This run uses the IHP SG13G2 PDK with a modified .lib file. The gates' delay, capacitance and power values were changed, so the results differ from those of the original IHP SG13G2. The other PDK files (.lef, .gds, wire RC) are unchanged.

===== src/rtl/word_length_pkg.sv =====
// Shared types and constants for the word length pipeline: code enum and code-to-length map.
// Used by word_length_classify and word_length_pipe (optional stats via WORD_LENGTH_STATS_EN).
package word_length_pkg;

  typedef enum logic [2:0] {
    ZZZZ = 3'b000,
    MMMM = 3'b001,
    ZZZX = 3'b010,
    MMMX = 3'b011,
    MMXX = 3'b100,
    XXXX = 3'b101
  } code_e;

  localparam logic [2:0] CODE_IDLE = 3'b111;

  localparam logic [5:0] LEN_ZZZZ = 6'd2;
  localparam logic [5:0] LEN_MMMM = 6'd6;
  localparam logic [5:0] LEN_ZZZX = 6'd12;
  localparam logic [5:0] LEN_MMMX = 6'd16;
  localparam logic [5:0] LEN_MMXX = 6'd24;
  localparam logic [5:0] LEN_XXXX = 6'd34;

  // Unused codes 110/111 report zero length.
  function automatic logic [5:0] code_len(input logic [2:0] code);
    logic [5:0] len;
    case (code)
      ZZZZ:    len = LEN_ZZZZ;
      MMMM:    len = LEN_MMMM;
      ZZZX:    len = LEN_ZZZX;
      MMMX:    len = LEN_MMMX;
      MMXX:    len = LEN_MMXX;
      XXXX:    len = LEN_XXXX;
      default: len = 6'd0;
    endcase
    return len;
  endfunction

endpackage


===== src/rtl/word_length_classify.sv =====
// Combinational priority encoder: zzzz > mmmm > zzzx > mmmx > mmxx > xxxx.
module word_length_classify
  import word_length_pkg::*;
(
  input  logic       zero,
  input  logic       zero3,
  input  logic       match,
  input  logic [1:0] match_type,
  output code_e      code
);

  always_comb begin
    code = XXXX;
    if (zero)                             code = ZZZZ;
    else if (match && match_type == 2'b11) code = MMMM;
    else if (zero3)                        code = ZZZX;
    else if (match && match_type == 2'b10) code = MMMX;
    else if (match && match_type == 2'b01) code = MMXX;
  end

endmodule


===== src/rtl/word_length_pipe.sv =====
// Two-stage word classifier with per-block bit accounting and valid/ready flow control.
// Define WORD_LENGTH_STATS_EN to add per-code occurrence counters for the last completed block.
module word_length_pipe
  import word_length_pkg::*;
#(
  parameter  int BLOCK_WORDS = 64,
  parameter  int LEN_W       = 6,
  localparam int SUM_W       = $clog2(BLOCK_WORDS*34+1)
) (
  input  logic             i_clk,
  input  logic             i_reset,
  input  logic             i_valid,
  output logic             o_ready,
  input  logic             i_zero,
  input  logic             i_zero3,
  input  logic             i_match,
  input  logic [1:0]       i_match_type,
  input  logic             i_last,
  output logic             o_valid,
  input  logic             i_ready,
  output logic [2:0]       o_code,
  output logic [LEN_W-1:0] o_length,
  output logic             o_block_last,
  output logic [SUM_W-1:0] o_block_bits
`ifdef WORD_LENGTH_STATS_EN
  ,
  input  logic [2:0]       i_stat_sel,
  output logic [SUM_W-1:0] o_stat_count
`endif
);

  localparam int CNT_W = (BLOCK_WORDS > 1) ? $clog2(BLOCK_WORDS) : 1;

  code_e            in_code;
  logic             s1_valid;
  logic [2:0]       s1_code;
  logic             s1_last;
  logic             s1_load;
  logic             s2_load;
  logic [CNT_W-1:0] word_cnt;
  logic [SUM_W-1:0] acc;
  logic [SUM_W-1:0] acc_next;
  logic             closes;

  word_length_classify u_classify (
    .zero       (i_zero),
    .zero3      (i_zero3),
    .match      (i_match),
    .match_type (i_match_type),
    .code       (in_code)
  );

  assign s2_load = !o_valid || i_ready;
  assign s1_load = !s1_valid || s2_load;
  assign o_ready = s1_load && !i_reset;

  // Block accounting is resolved as the word enters S2, so the accumulator is
  // already clear when the closing word is presented and the next word follows at once.
  assign acc_next = acc + SUM_W'(code_len(s1_code));
  assign closes   = s1_last || (word_cnt == CNT_W'(BLOCK_WORDS-1));

  always_ff @(posedge i_clk or posedge i_reset) begin
    if (i_reset) begin
      s1_valid <= 1'b0;
      s1_code  <= CODE_IDLE;
      s1_last  <= 1'b0;
    end else if (s1_load) begin
      s1_valid <= i_valid;
      if (i_valid) begin
        s1_code <= in_code;
        s1_last <= i_last;
      end
    end
  end

  always_ff @(posedge i_clk or posedge i_reset) begin
    if (i_reset) begin
      o_valid      <= 1'b0;
      o_code       <= CODE_IDLE;
      o_length     <= '0;
      o_block_last <= 1'b0;
      o_block_bits <= '0;
      acc          <= '0;
      word_cnt     <= '0;
    end else if (s2_load) begin
      o_valid <= s1_valid;
      if (s1_valid) begin
        o_code       <= s1_code;
        o_length     <= LEN_W'(code_len(s1_code));
        o_block_last <= closes;
        o_block_bits <= closes ? acc_next : '0;
        if (closes) begin
          acc      <= '0;
          word_cnt <= '0;
        end else begin
          acc      <= acc_next;
          word_cnt <= word_cnt + CNT_W'(1);
        end
      end
    end
  end

`ifdef WORD_LENGTH_STATS_EN
  logic [SUM_W-1:0] run_cnt [8];
  logic [SUM_W-1:0] blk_cnt [8];

  // Counts follow words as they leave the pipe; the snapshot includes the closing word.
  always_ff @(posedge i_clk or posedge i_reset) begin
    if (i_reset) begin
      for (int c = 0; c < 8; c++) begin
        run_cnt[c] <= '0;
        blk_cnt[c] <= '0;
      end
    end else if (o_valid && i_ready) begin
      for (int c = 0; c < 8; c++) begin
        if (o_block_last) begin
          blk_cnt[c] <= run_cnt[c] + SUM_W'(o_code == 3'(c));
          run_cnt[c] <= '0;
        end else if (o_code == 3'(c)) begin
          run_cnt[c] <= run_cnt[c] + SUM_W'(1);
        end
      end
    end
  end

  assign o_stat_count = blk_cnt[i_stat_sel];
`endif

endmodule

===== config.mk =====
export PLATFORM = ihp-sg13g2
export DESIGN_NAME = word_length_pipe
export DESIGN_NICKNAME = d
export VERILOG_FILES = /design/src/rtl/word_length_pkg.sv /design/src/rtl/word_length_classify.sv /design/src/rtl/word_length_pipe.sv
export SDC_FILE = /design/constraint.sdc
export NUM_CORES = 1
export LEC_CHECK = 0
export ABC_AREA = 1
export BUFFER_PORTS_ARGS = -buffer_cell sg13g2_buf_4
export CAP_MARGIN = 20
export CELL_PAD_IN_SITES_DETAIL_PLACEMENT = 0
export CELL_PAD_IN_SITES_GLOBAL_PLACEMENT = 1
export CORE_MARGIN = 24
export CORE_UTILIZATION = 40
export DETAILED_ROUTE_END_ITERATION = 8
export GPL_ROUTABILITY_DRIVEN = 0
export LIB_FILES = /design/modified/sg13g2_stdcell_typ_1p20V_25C.lib
export PLACE_DENSITY_LB_ADDON = 0.1
export REMOVE_ABC_BUFFERS = 1
export SLEW_MARGIN = 10
export SYNTH_ARGS = -nofsm -noshare
export SYNTH_HDL_FRONTEND = slang
export SYNTH_SLANG_ARGS = --single-unit

===== constraint.sdc =====
create_clock -name i_clk -period 1.75 [get_ports i_clk]
set_clock_uncertainty 0.15 [all_clocks]
set_input_delay 0.0875 -clock i_clk [delete_from_list [all_inputs] [get_ports i_clk]]
set_output_delay 0.0875 -clock i_clk [all_outputs]
set_load 0.005 [all_outputs]

===== ihp-sg13g2_excerpts/config.mk =====
# Some lines of ihp-sg13g2/config.mk
# The design's config.mk overrides what is set with ?=.
export DONT_USE_CELLS += \
sg13g2_lgcp_1 \
sg13g2_sighold \
sg13g2_slgcp_1 \
sg13g2_dfrbp_2
export CORE_MARGIN ?= 17.5
export PLACE_DENSITY ?= 0.65
export MIN_ROUTING_LAYER    ?= Metal2
export MAX_ROUTING_LAYER    ?= Metal5

===== ihp-sg13g2_excerpts/tech.lef =====
# Some lines of ihp-sg13g2/lef/sg13g2_tech.lef
LAYER Metal1
  TYPE ROUTING ;
  DIRECTION HORIZONTAL ;
  PITCH 0.42 ;
  WIDTH 0.16 ;
END Metal1
LAYER Metal2
  TYPE ROUTING ;
  DIRECTION VERTICAL ;
  PITCH 0.48 ;
  WIDTH 0.20 ;
END Metal2
LAYER Metal3
  TYPE ROUTING ;
  DIRECTION HORIZONTAL ;
  PITCH 0.42 ;
  WIDTH 0.20 ;
END Metal3
LAYER Metal4
  TYPE ROUTING ;
  DIRECTION VERTICAL ;
  PITCH 0.48 ;
  WIDTH 0.20 ;
END Metal4
LAYER Metal5
  TYPE ROUTING ;
  DIRECTION HORIZONTAL ;
  PITCH 0.42 ;
  WIDTH 0.20 ;
END Metal5
# Some lines of ihp-sg13g2/lef/sg13g2_stdcell.lef
SITE CoreSite
  CLASS CORE ;
  SIZE 0.48 BY 3.78 ;
END CoreSite

===== ihp-sg13g2_excerpts/setRC.tcl =====
# Some lines of ihp-sg13g2/setRC.tcl
# kohm/um and pF/um, for estimates until the routed wires are extracted.
set_layer_rc -layer Metal2 -resistance 2.53519E-03 -capacitance 1.69121E-04
set_layer_rc -layer Metal3 -resistance 1.54329E-03 -capacitance 1.82832E-04
set_layer_rc -layer Metal4 -resistance 6.31424E-04 -capacitance 1.66454E-04
set_layer_rc -layer Metal5 -resistance 6.84051E-04 -capacitance 8.57431E-05
set_wire_rc -signal -resistance 2.07259E-03 -capacitance 1.73072E-04
set_wire_rc -clock -resistance 2.48603E-03 -capacitance 1.44812E-04

===== ihp-sg13g2_excerpts/modified/cells.lib =====
/* modified .lib (not the original values) */
/* An excerpt, not the whole library; the values are the modified ones that the flow read. Cells:
   for some kinds of gate, the type with the most instances after synthesis (run 1). It also covers
   part of the worst setup path after layout (run 1). Some of that path's arcs have their delay
   table, with only the index points near the path's slews and loads. Where several tables fit an
   arc's edges, the slowest sets its delay; tables that set no delay on this path are left out.
   Further tables are examples, with their first few index points only. Everything else is left out.
   */
/* /design/modified/sg13g2_stdcell_typ_1p20V_25C.lib (modified) */
library (sg13g2_stdcell_typ_1p20V_25C) {
  delay_model : table_lookup;
  capacitive_load_unit (1,pf);
  leakage_power_unit : "1pW";
  time_unit : "1ns";
  voltage_unit : "1V";
  input_threshold_pct_fall : 50;
  input_threshold_pct_rise : 50;
  nom_voltage : 1.2;
  output_threshold_pct_fall : 50;
  output_threshold_pct_rise : 50;
  slew_lower_threshold_pct_fall : 20;
  slew_lower_threshold_pct_rise : 20;
  slew_upper_threshold_pct_fall : 80;
  slew_upper_threshold_pct_rise : 80;
  power_lut_template (POWER_7x7ds1) {
    variable_1 : input_transition_time;
    variable_2 : total_output_net_capacitance;
  }
  lu_table_template (TIMING_DELAY_7x7ds1) {
    variable_1 : input_net_transition;
    variable_2 : total_output_net_capacitance;
  }
  power_lut_template (passive_POWER_7x1ds1) {
    variable_1 : input_transition_time;
  }
  cell (sg13g2_a21oi_2) {
    area : 14.5152;
    pin (Y) {
      direction : "output";
      function : "!((A1*A2)+B1)";
      timing () {
        related_pin : "A1";
        timing_sense : negative_unate;
        timing_type : combinational;
        cell_fall (TIMING_DELAY_7x7ds1) {
          index_1 ("0.0966, 0.174");
          index_2 ("0.001, 0.0468, 0.078");
          values ( \
            "0.0624494, 0.172147, 0.235511", \
            "0.079052, 0.208239, 0.275252" \
          );
        }
      }
    }
    pin (A1) {
      direction : "input";
      capacitance : 0.00470856;
    }
    pin (A2) {
      direction : "input";
      capacitance : 0.00492503;
    }
    pin (B1) {
      direction : "input";
      capacitance : 0.00456849;
    }
  }
  cell (sg13g2_a22oi_1) {
    area : 10.8486;
    cell_leakage_power : 138.865;
    pin (Y) {
      direction : "output";
      function : "!((A1*A2)+(B1*B2))";
      internal_power () {
        related_pin : "B2";
        rise_power (POWER_7x7ds1) {
          index_1 ("0.0186, 0.0966");
          index_2 ("0.001, 0.0234");
          values ( \
            "0.00222541, 0.00243555", \
            "0.00199767, 0.00224109" \
          );
        }
      }
    }
    pin (A1) {
      direction : "input";
      capacitance : 0.00251392;
    }
    pin (A2) {
      direction : "input";
      capacitance : 0.00250751;
    }
    pin (B1) {
      direction : "input";
      capacitance : 0.00246067;
    }
    pin (B2) {
      direction : "input";
      capacitance : 0.00244247;
    }
  }
  cell (sg13g2_and2_1) {
    area : 9.072;
    cell_leakage_power : 111.464;
    pin (X) {
      direction : "output";
      function : "(A*B)";
      timing () {
        related_pin : "A";
        timing_sense : positive_unate;
        timing_type : combinational;
        cell_rise (TIMING_DELAY_7x7ds1) {
          index_1 ("0.0186, 0.0966, 0.174");
          index_2 ("0.001, 0.0234, 0.039");
          values ( \
            "0.0649715, 0.13238, 0.175209", \
            "0.0965175, 0.16488, 0.207635", \
            "0.117219, 0.186391, 0.229367" \
          );
        }
      }
    }
    pin (A) {
      direction : "input";
      capacitance : 0.00193235;
    }
    pin (B) {
      direction : "input";
      capacitance : 0.00192745;
    }
  }
  cell (sg13g2_buf_1) {
    area : 7.2576;
    cell_leakage_power : 157.753;
    pin (X) {
      direction : "output";
      function : "A";
      timing () {
        related_pin : "A";
        timing_sense : positive_unate;
        timing_type : combinational;
        cell_rise (TIMING_DELAY_7x7ds1) {
          index_1 ("0.0186, 0.0966, 0.174");
          index_2 ("0.001, 0.0234");
          values ( \
            "0.0745514, 0.172973", \
            "0.124461, 0.223842", \
            "0.155682, 0.256168" \
          );
        }
      }
    }
    pin (A) {
      direction : "input";
      capacitance : 0.00199178;
    }
  }
  cell (sg13g2_dfrbpq_1) {
    area : 48.9888;
    cell_leakage_power : 556.462;
    pin (Q) {
      direction : "output";
      function : "IQ";
    }
    pin (CLK) {
      direction : "input";
      capacitance : 0.00301895;
      internal_power () {
        rise_power (passive_POWER_7x1ds1) {
          index_1 ("0.0186, 0.0966");
          values ( \
            "0.0131457, 0.012686" \
          );
        }
      }
    }
    pin (D) {
      direction : "input";
      capacitance : 0.00154739;
    }
    pin (RESET_B) {
      direction : "input";
      capacitance : 0.00554446;
    }
    ff (IQ,IQN) {
      clear : "RESET_B'";
      clocked_on : "CLK";
      next_state : "D";
    }
  }
  cell (sg13g2_dfrbpq_2) {
    area : 50.8032;
    pin (Q) {
      direction : "output";
      function : "IQ";
      timing () {
        related_pin : "CLK";
        timing_sense : non_unate;
        timing_type : rising_edge;
        cell_rise (TIMING_DELAY_7x7ds1) {
          index_1 ("0.0186, 0.0966");
          index_2 ("0.001, 0.0468");
          values ( \
            "0.139008, 0.198573", \
            "0.170173, 0.229732" \
          );
        }
      }
    }
    pin (CLK) {
      direction : "input";
      capacitance : 0.00302918;
    }
    pin (D) {
      direction : "input";
      capacitance : 0.00155138;
    }
    pin (RESET_B) {
      direction : "input";
      capacitance : 0.00559248;
    }
    ff (IQ,IQN) {
      clear : "RESET_B'";
      clocked_on : "CLK";
      next_state : "D";
    }
  }
  cell (sg13g2_inv_1) {
    area : 5.4432;
    cell_leakage_power : 66.7834;
    pin (Y) {
      direction : "output";
      function : "!(A)";
      timing () {
        related_pin : "A";
        timing_sense : negative_unate;
        timing_type : combinational;
        cell_fall (TIMING_DELAY_7x7ds1) {
          index_1 ("0.0186, 0.0966, 0.174");
          index_2 ("0.001, 0.0234");
          values ( \
            "0.0214745, 0.0779201", \
            "0.0428589, 0.127278", \
            "0.0544393, 0.164047" \
          );
        }
      }
      internal_power () {
        related_pin : "A";
        rise_power (POWER_7x7ds1) {
          index_1 ("0.0186, 0.0966, 0.174");
          index_2 ("0.001, 0.0234, 0.039");
          values ( \
            "0.00115396, 0.00148392, 0.00147939", \
            "0.00115362, 0.00130025, 0.00135851", \
            "0.00129306, 0.00125791, 0.00129311" \
          );
        }
      }
    }
    pin (A) {
      direction : "input";
      capacitance : 0.00263805;
    }
  }
  cell (sg13g2_mux2_1) {
    area : 18.144;
    cell_leakage_power : 165.047;
    pin (X) {
      direction : "output";
      function : "(!S*A0)+(S*A1)";
      timing () {
        related_pin : "A0";
        timing_sense : positive_unate;
        timing_type : combinational;
        cell_rise (TIMING_DELAY_7x7ds1) {
          index_1 ("0.0186, 0.0966");
          index_2 ("0.001, 0.0234");
          values ( \
            "0.0972031, 0.184091", \
            "0.140898, 0.228195" \
          );
        }
      }
    }
    pin (A0) {
      direction : "input";
      capacitance : 0.00280836;
    }
    pin (A1) {
      direction : "input";
      capacitance : 0.00291346;
    }
    pin (S) {
      direction : "input";
      capacitance : 0.00510081;
    }
  }
  cell (sg13g2_nand2_1) {
    area : 7.2576;
    cell_leakage_power : 65.8089;
    pin (Y) {
      direction : "output";
      function : "!(A*B)";
    }
    pin (A) {
      direction : "input";
      capacitance : 0.00253962;
    }
    pin (B) {
      direction : "input";
      capacitance : 0.00262075;
    }
  }
  cell (sg13g2_nand3_1) {
    area : 9.072;
    pin (Y) {
      direction : "output";
      function : "!(A*B*C)";
      timing () {
        related_pin : "C";
        timing_sense : negative_unate;
        timing_type : combinational;
        cell_fall (TIMING_DELAY_7x7ds1) {
          index_1 ("0.0186, 0.0966, 0.174, 0.3294");
          index_2 ("0.001, 0.0234");
          values ( \
            "0.0725819, 0.244492", \
            "0.105274, 0.284179", \
            "0.126859, 0.317732", \
            "0.156526, 0.375195" \
          );
        }
      }
    }
    pin (A) {
      direction : "input";
      capacitance : 0.0025342;
    }
    pin (B) {
      direction : "input";
      capacitance : 0.00264835;
    }
    pin (C) {
      direction : "input";
      capacitance : 0.00262167;
    }
  }
  cell (sg13g2_nor2_1) {
    area : 7.2576;
    cell_leakage_power : 58.0465;
    pin (Y) {
      direction : "output";
      function : "!(A+B)";
    }
    pin (A) {
      direction : "input";
      capacitance : 0.00346638;
    }
    pin (B) {
      direction : "input";
      capacitance : 0.00332773;
    }
  }
  cell (sg13g2_nor3_2) {
    area : 16.3296;
    pin (Y) {
      direction : "output";
      function : "!(A+B+C)";
      timing () {
        related_pin : "A";
        timing_sense : negative_unate;
        timing_type : combinational;
        cell_rise (TIMING_DELAY_7x7ds1) {
          index_1 ("0.0186, 0.0966, 0.174");
          index_2 ("0.001, 0.0468");
          values ( \
            "0.0775006, 0.304709", \
            "0.105328, 0.335077", \
            "0.12185, 0.359205" \
          );
        }
      }
    }
    pin (A) {
      direction : "input";
      capacitance : 0.00656605;
    }
    pin (B) {
      direction : "input";
      capacitance : 0.00655705;
    }
    pin (C) {
      direction : "input";
      capacitance : 0.00635191;
    }
  }
  cell (sg13g2_o21ai_1) {
    area : 9.072;
    cell_leakage_power : 167.165;
    pin (Y) {
      direction : "output";
      function : "!((A1+A2)*B1)";
      timing () {
        related_pin : "A2";
        timing_sense : negative_unate;
        timing_type : combinational;
        cell_rise (TIMING_DELAY_7x7ds1) {
          index_1 ("0.0186, 0.0966, 0.174");
          index_2 ("0.001, 0.0234");
          values ( \
            "0.0596535, 0.220691", \
            "0.0896553, 0.257032", \
            "0.110713, 0.292531" \
          );
        }
      }
    }
    pin (A1) {
      direction : "input";
      capacitance : 0.00316926;
    }
    pin (A2) {
      direction : "input";
      capacitance : 0.00314016;
    }
    pin (B1) {
      direction : "input";
      capacitance : 0.00301705;
    }
  }
  cell (sg13g2_tielo) {
    area : 7.2576;
    cell_leakage_power : 41.6506;
    pin (L_LO) {
      direction : "output";
      function : "0";
    }
  }
  cell (sg13g2_xnor2_1) {
    area : 14.5152;
    cell_leakage_power : 237.616;
    pin (Y) {
      direction : "output";
      function : "!(A^B)";
      timing () {
        related_pin : "B";
        timing_sense : positive_unate;
        timing_type : combinational;
        when : "A";
        cell_fall (TIMING_DELAY_7x7ds1) {
          index_1 ("0.0186, 0.0966, 0.174, 0.3294");
          index_2 ("0.001, 0.0234, 0.039");
          values ( \
            "0.0633071, 0.143607, 0.199595", \
            "0.091483, 0.173906, 0.230087", \
            "0.109778, 0.19322, 0.249381", \
            "0.136008, 0.221772, 0.27779" \
          );
        }
      }
    }
    pin (A) {
      direction : "input";
      capacitance : 0.00444121;
    }
    pin (B) {
      direction : "input";
      capacitance : 0.00401976;
    }
  }
}

Results with the modified .lib:
The excerpt's cells in the synthesized netlist (run 1)
{ "synth_cells_by_type": {"columns": ["cell", "n", "area_um2"], "rows": [
  ["inv_1", 47, 255.8],
  ["dfrbpq_1", 43, 2106.5],
  ["a22oi_1", 22, 238.7],
  ["nor2_1", 13, 94.3],
  ["nand2_1", 11, 79.8],
  ["xnor2_1", 9, 130.6],
  ["o21ai_1", 9, 81.6],
  ["buf_1", 6, 43.5],
  ["mux2_1", 3, 54.4],
  ["a21oi_2", 3, 43.5],
  ["and2_1", 3, 27.2],
  ["nand3_1", 3, 27.2],
  ["nor3_2", 1, 16.3],
  ["tielo", 1, 7.3],
  ["other types (14)", 44, 460.9],
  ["all cells", 218, 3667.9]
]} }

Cell delays on the worst setup path of the routed design (run 1)
Loads are pin plus wire capacitance. Wire resistance can move a delay away from a plain table lookup.
{ "layout_path_start": {"path_kind": "register to register", "launch_clk_at_ns": 0.3730} }
{ "layout_arcs": {"columns": ["cell", "pins", "edge_in_out", "wire_delay_in_ns", "input_transition_ns", "fanout", "output_load_pF", "arc_delay_ns"], "rows": [
  ["dfrbpq_2", "CLK to Q", "rise to rise", 0.0000, 0.0719, 6, 0.0261, 0.1929],
  ["xor2_1", "B to X", "rise to rise", 0.0002, 0.0535, 3, 0.0125, 0.1368],
  ["a21oi_1", "A1 to Y", "rise to fall", 0.0002, 0.1126, 2, 0.0079, 0.1045],
  ["o21ai_1", "A2 to Y", "fall to rise", 0.0001, 0.0751, 2, 0.0083, 0.1351],
  ["a21oi_2", "A1 to Y", "rise to fall", 0.0001, 0.1210, 2, 0.0088, 0.0874],
  ["o21ai_1", "A1 to Y", "fall to rise", 0.0001, 0.0592, 2, 0.0104, 0.1511],
  ["a21oi_2", "A2 to Y", "rise to fall", 0.0001, 0.1370, 3, 0.0137, 0.1075],
  ["nor3_2", "A to Y", "fall to rise", 0.0001, 0.0719, 4, 0.0134, 0.1583],
  ["nand3_1", "C to Y", "rise to fall", 0.0001, 0.1310, 2, 0.0082, 0.1740],
  ["xnor2_1", "B to Y", "fall to fall", 0.0001, 0.1200, 2, 0.0081, 0.1231],
  ["a22oi_1", "B2 to Y", "fall to rise", 0.0000, 0.0588, 1, 0.0043, 0.0817],
  ["inv_1", "A to Y", "rise to fall", 0.0000, 0.0898, 1, 0.0021, 0.0451]
]} }
{ "layout_path_end": {"t_arrival_ns": 1.8715, "required_time_ns": 1.8869, "path_slack_ns": 0.0154} }

Results with the modified .lib:
==> results of run 1 <==
## layer usage
metal / vias to the layer above / wire length, um / GRT usage (%)
Metal4: 0 / 26 / 0
Metal5: - / 0 / 0
Metal1: 874 / - / -
Metal2: 678 / 3382 / 11.30
Metal3: 10 / 2860 / 7.745
## critical path: cells and delay by family, from the launching register on
kind | cells | cell delay, ns
compound gates | 6 | 0.67
xor+xnor | 2 | 0.26
simple gates | 2 | 0.33
flops | 1 | 0.19
buf+inv | 1 | 0.05
## Yosys cell counts
library cell  instances  area (sq um)
inv_1                47         255.8
dfrbpq_1             43          2107
a22oi_1              22         238.7
a21oi_1              19         172.4
nor2_1               13         94.35
nand2_1              11         79.83
o21ai_1               9         81.65
xnor2_1               9         130.6
nor2b_1               7         63.50
buf_1                 6         43.55
xor2_1                5         72.58
a21oi_2               3         43.55
and2_1                3         27.22
mux2_1                3         54.43
nand3_1               3         27.22
nor3_1                3         27.22
a21o_1                1         12.70
and4_1                1         14.52
buf_2                 1         9.072
buf_4                 1         14.52
buf_8                 1         23.59
inv_2                 1         7.258
inv_4                 1         10.89
nand2_2               1         10.89
nand4_1               1         10.89
nor2_2                1         10.89
nor3_2                1         16.33
tielo                 1         7.258
## sequential cells by signal, indices dropped and copies added (netlist names)
signal        cells
acc              11
o_block_bits     11
o_block_last      1
o_code            3
o_length          5
o_valid           1
s1_code           3
s1_last           1
s1_valid          1
word_cnt          6
## cell type report
cell class | instances | area share (%)
flip-flops and latches | 43 | 45.22
multi-input cells | 116 | 25.60
repair buffers | 69 | 18.65
tie cells | 2 | 0.3108
inverters | 49 | 5.866
clock buffers | 14 | 4.351
## layout by cell type, fill, tap and decap left out, types with 2 or more instances in the layout
master,instances
a21oi_1,18
a21oi_2,4
a22oi_1,22
and2_1,3
buf_1,22
buf_2,2
buf_4,45
buf_8,2
dfrbpq_1,40
dfrbpq_2,3
dlygate4sd3_1,12
inv_1,47
mux2_1,3
nand2_1,11
nand3_1,3
nor2_1,13
nor2b_1,7
nor3_1,3
o21ai_1,9
tielo,2
xnor2_1,9
xor2_1,5
## power by group
group	internal [W]	total, W	switching [W]
Sequential	0.00186	0.00193	0.0000686
Combinational	0.000254	0.000475	0.000222
Clock	0.000289	0.000520	0.000230
## through the flow
| stage | hold WS [ns] | utilization [%] |
|---|---|---|
| after global placement | 0.08441 | 48.91 |
| after global routing | 0.1150 | 53.89 |
| after floorplan | 0.05460 | - |
| after CTS | 0.1050 | 53.52 |
| after detailed placement | 0.08655 | 48.91 |
| final | 0.1019 | 53.89 |
## final timing paths
path	slack [ns]	cells after the start	to
worst max register to register	0.02	11	acc[10]
worst min register to register	0.10	2	word_cnt[4]
worst min-delay path	0.10	2	word_cnt[4]
worst max-delay path	0.02	11	acc[10]
max in group asynchronous	0.44	5	o_block_bits[8]
min in group asynchronous	0.58	4	s1_valid
## cells by family (layout without fill, tap and decap cells)
group                  count (synthesis)  after routing  share of synthesized area, %
XOR/XNOR                              14             14                         5.540
multiplexers                           3              3                         1.484
AO/OA/AOI/OAI                         54             54                         14.97
flip-flops                            43             43                         57.43
AND/OR/NAND/NOR                       45             45                         10.44
buffers and inverters                 58            132                         9.943
other                                  1              2                        0.1979
## timing repair
action,4_1_cts,5_1_grt
setup buffers,0,3
hold endpoints to repair,10,0
setup endpoints to repair,0,8
resized for setup,0,4
hold buffers,12,0
==> impl_metrics.csv, run 1 <==
group,metric,value,unit
placed_design,port_buffers,31,
sta,finalSetupTns,0,ns
worst_hold_path,hp-start,"word_cnt[4]",
sta,slew_violations,0,
global_route,gr-total-overflow,0,
drt,final_antenna_net_count,0,
floorplanning,num_rows,24,
sta,max_slew_margin,86.59,%
placed_design,place_worst_setup_slack,0.01419,ns
logic_synthesis,avgSynthCellArea,16.83,sq um
sta,fmax,0.5765,GHz
logic_synthesis,ys_ff_latch,43,
drt,wl_per_cell,21.40,um
finish,seqCellArea,2112,sq um
clock_network,numCtsBuffers,9,
clock_network,htreeDepth,3,
power_and_ir_drop,total_power,0.002921,W
floorplanning,die_w,143.8,um
drt,via_per_inst,5.331,
clock_network,ctsLongestPathBuffers,2,
logic_synthesis,syn_inst,218,
floorplanning,nWellTaps,0,
global_route,grt_pass1_vias,1647,
floorplanning,ios,34,
setup_path,worst_ep_arrival_time,1.87,ns
setup_path,timing.critical_path.required,1.89,ns
setup_path,worst_setup_path_start_kind,"register",
sta,fin_crit_sh,99.12,%
finish,antenna_cells,0,
clock_network,cts_root_buffer,"buf_4",
logic_synthesis,yosysSeqAreaShare,57.43,%
clock_network,clock-sinks,43,
finish,multi_input_area,1196,sq um
drt,firstDrtPassIters,4,
global_route,antenna_found_initial,0,
finish,final_area,4670,sq um
sta,finalHoldViolations,0,
drt,wirelength,6269,um
power_and_ir_drop,p_per_area,625.6,nW/um^2
setup_path,critical_path.startpoint,"s1_code[0]",
clock_network,insertion_delay,0.37,ns
floorplanning,die-area,20670,sq um
sta,worst_slack,0.01542,ns
setup_path,end_kind,"register",
floorplanning,initial_core_util,42.34,%
finish,layout.cells.non_filler,293,
drt,drc,0,
job,cap_violations,0,
worst_hold_path,hold_class,"register to register",
power_and_ir_drop,peakVddDrop,7.810,mV
global_route,grt_use_total,4.661,%
sta,finalSetupViolCount,0,
logic_synthesis,synth_warnings,1,
finish,area_growth,27.30,%
finish,nFillCells,495,
setup_path,critPathMaxStageDelay,0.19,ns
setup_path,cp_cell_sequence,"xor2_1, a21oi_1, o21ai_1, a21oi_2, o21ai_1, a21oi_2, nor3_2, nand3_1, xnor2_1, a22oi_1, inv_1",
placed_design,placed_cells,264,
power_and_ir_drop,power.static_leakage,230.4,nW
clock_network,cts_tree,"done",
placed_design,placed_cell_area,4238,sq um
run_status,outcome,"finished, final reports clean",
sta,tightest_slew,0.3361,ns
global_route,grt_pass1_wl,10170,um
drt,drtIter0Drc,59,
logic_synthesis,syn_area,3669,sq um
finish,nNetsFinal,300,
global_route,grt_max_degree,9,
finish,layout-drive-gt1-share,20.82,%
sta,fanout_violations,0,
sta,fin_crit,1.735,ns
setup_path,criticalPathCategory,"register to register",
drt,vias,1562,
floorplanning,fp.dieH,143.8,um
clock_network,clk_pin_slew,0.07,ns
logic_synthesis,ys_types,28,
setup_path,cp_slowest_cell,"dfrbpq_2",
sta,rsz0062_at_grt,"true",
setup_path,rr_startpoint,"s1_code[0]",
setup_path,crit_fanout,6,
floorplanning,core,8666,sq um
placed_design,dp_hpwl,4739,um
(Power assumes the default switching activity.)
==> run 2, diff against run 1 <==
Settings changed: REMOVE_ABC_BUFFERS 1 to not set.
Results with the modified .lib:
==> run 2 against run 1 <==
Cell count is 1.7% higher; sequential share of layout area down 0.50 points; critical path depth unchanged; fmax rose by 4.8%; register-to-register slack better by 0.08 ns; combinational power rose by 3%; final area is 1.1% higher; clock power up 1%; non-clock buffer count up 5; global-route usage up 0.080 points; hold slack lost 0.0021 ns; critical endpoint is now o_block_bits[9]; largest cell class unchanged; largest power group unchanged.
==> impl_metrics.csv, run 2 (synthesized netlist as in run 1, its figures left out) <==
group,metric,value,unit
drt,drc,0,
floorplanning,core,8666,sq um
sta,slew_violations,0,
setup_path,criticalPathCategory,"register to register",
floorplanning,die_w,143.8,um
clock_network,htreeDepth,3,
job,cap_violations,0,
setup_path,worst_setup_path_start_kind,"register",
global_route,grt_max_degree,9,
worst_hold_path,hold_class,"register to register",
setup_path,path_buf_inv,2,
sta,rsz0062_at_grt,"true",
clock_network,insertion_delay,0.37,ns
finish,area_growth,28.73,%
drt,drtIter0Drc,59,
finish,nNetsFinal,305,
clock_network,clk_pin_slew,0.07,ns
setup_path,critPathMaxStageDelay,0.21,ns
finish,final_common_cell,"inv_1",
setup_path,crit_fanout,7,
power_and_ir_drop,combinationalPowerShare,16.6,%
drt,wl_per_cell,21.83,um
sta,fanout_violations,0,
sta,finalHoldViolations,0,
power_and_ir_drop,p_sw,0.0005309,W
setup_path,worst_ep_arrival_time,1.79,ns
floorplanning,initial_core_util,42.34,%
floorplanning,num_rows,24,
setup_path,timing.critical_path.required,1.88,ns
global_route,gr-total-overflow,0,
setup_path,cp_slowest_cell,"dfrbpq_2",
global_route,grt_pass1_vias,1684,
clock_network,cts_tree,"done",
sta,fin_crit_sh,94.54,%
run_status,outcome,"finished, final reports clean",
clock_network,clock-sinks,43,
sta,holdWs,0.09976,ns
global_route,grt_pass1_wl,10530,um
drt,wirelength,6505,um
sta,fmax,0.6045,GHz
global_route,antenna_found_initial,0,
power_and_ir_drop,p_int,0.002406,W
placed_design,dp_hpwl,4898,um
finish,nFillCells,503,
placed_design,placed_cells,267,
floorplanning,fp.dieH,143.8,um
clock_network,numCtsBuffers,9,
finish,layout-drive-gt1-share,22.48,%
setup_path,end_kind,"register",
clock_network,cts_root_buffer,"buf_4",
placed_design,place_worst_setup_slack,-0.003637,ns
sta,finalSetupViolCount,0,
finish,layout.cells.non_filler,298,
drt,firstDrtPassIters,4,
sta,fin_crit,1.654,ns
floorplanning,nWellTaps,0,
setup_path,crit_family,"compound AO/OA/AOI/OAI gates",
global_route,grt_use_total,4.741,%
setup_path,cp_cell_sequence,"buf_8, a21oi_1, o21ai_1, a21oi_2, o21ai_1, a21oi_2, nor3_2, nand3_1, nor2b_2, a22oi_1, inv_1",
power_and_ir_drop,clkPwrFrac,17.9,%
power_and_ir_drop,peakVddDrop,6.466,mV
power_and_ir_drop,power_frac_seq,65.5,%
sta,worst_slack,0.09563,ns
drt,via_per_inst,5.265,
finish,reg.largest.list,"acc (11), o_block_bits (11), word_cnt (6)",
power_and_ir_drop,power.static_leakage,227.7,nW
drt,final_antenna_net_count,0,
floorplanning,ios,34,
sta,max_slew_margin,86.61,%
finish,mostFrequentLayoutCells,"inv_1 (46), buf_4 (45), dfrbpq_1 (40), buf_1 (24), a22oi_1 (22)",
placed_design,port_buffers,31,
power_and_ir_drop,switching_share,18.08,%
drt,vias,1569,
finish,antenna_cells,0,
power_and_ir_drop,p_per_area,621.8,nW/um^2
sta,tightest_slew,0.3358,ns
floorplanning,die-area,20670,sq um
clock_network,ctsLongestPathBuffers,2,
[run 2: cell count changes in the layout (fill, tap and decap cells not counted), sizes merged]
cell  before  now
buf       71   76
[run 2: tightest hold or removal path, cell delays in order, from the launching register on]
cell,delay [ns]
dfrbpq_1,0.16
a21oi_1,0.04
a21oi_1,0.03
[run 2: timing repair]
item	4_1_cts	5_1_grt
pin swaps	2	7
hold buffers	12	0
endpoints found under the setup margin	4	10
setup buffers	1	4
hold endpoints to repair	11	0
gates resized for setup	1	8
[run 2: final timing paths]
check                             from               to  slack [ns]  cells past startpoint
setup / recovery            s1_code[2]  o_block_bits[9]         0.1                     11
hold / removal             word_cnt[4]      word_cnt[4]         0.1                      2
setup reg to reg            s1_code[2]  o_block_bits[9]         0.1                     11
hold reg to reg            word_cnt[4]      word_cnt[4]         0.1                      2
max in group asynchronous      i_reset  o_block_bits[6]        0.42                      5
min in group asynchronous      i_reset         s1_valid        0.55                      3
[run 2: stage by stage]
step,utilization [%],instance area (sq um),power [W],setup TNS (ns)
floorplan,-,3676,0.002202,0
global placement,49.18,4262,0.002423,0
detailed placement,49.18,4262,0.002425,-0.004811
CTS,53.89,4670,0.002957,0
global route,54.50,4723,0.003078,-0.4992
finish,54.50,4723,0.002937,0
[run 2: cell type report]
| type | count | area (sq um) | area share [%] |
|---|---|---|---|
| sequential | 43 | 2112 | 44.72 |
| multi-input combinational | 116 | 1205 | 25.51 |
| timing repair buffer | 74 | 912.6 | 19.32 |
| inverter | 49 | 275.8 | 5.839 |
| clock buffer | 14 | 203.2 | 4.303 |
| tie | 2 | 14.52 | 0.3073 |
[run 2: metal layers]
layer | global-route usage, % | vias up | wire length (um)
Metal3 | 7.552 | 7 | 2859
Metal4 | 0 | 0 | 44
Metal2 | 11.91 | 673 | 3601
Metal1 | - | 889 | -
Metal5 | 0 | - | 0
[run 2: power groups by stage]
stage	Sequential, W	Clock [W]	Combinational [W]
6_report	0.00192	0.000525	0.000488
4_1_cts	0.00192	0.000545	0.000489
5_1_grt	0.00193	0.000591	0.000553
3_3_place_gp	0.00196	0	0.000466
2_1_floorplan	0.00194	0	0.000261
3_5_place_dp	0.00196	0	0.000468
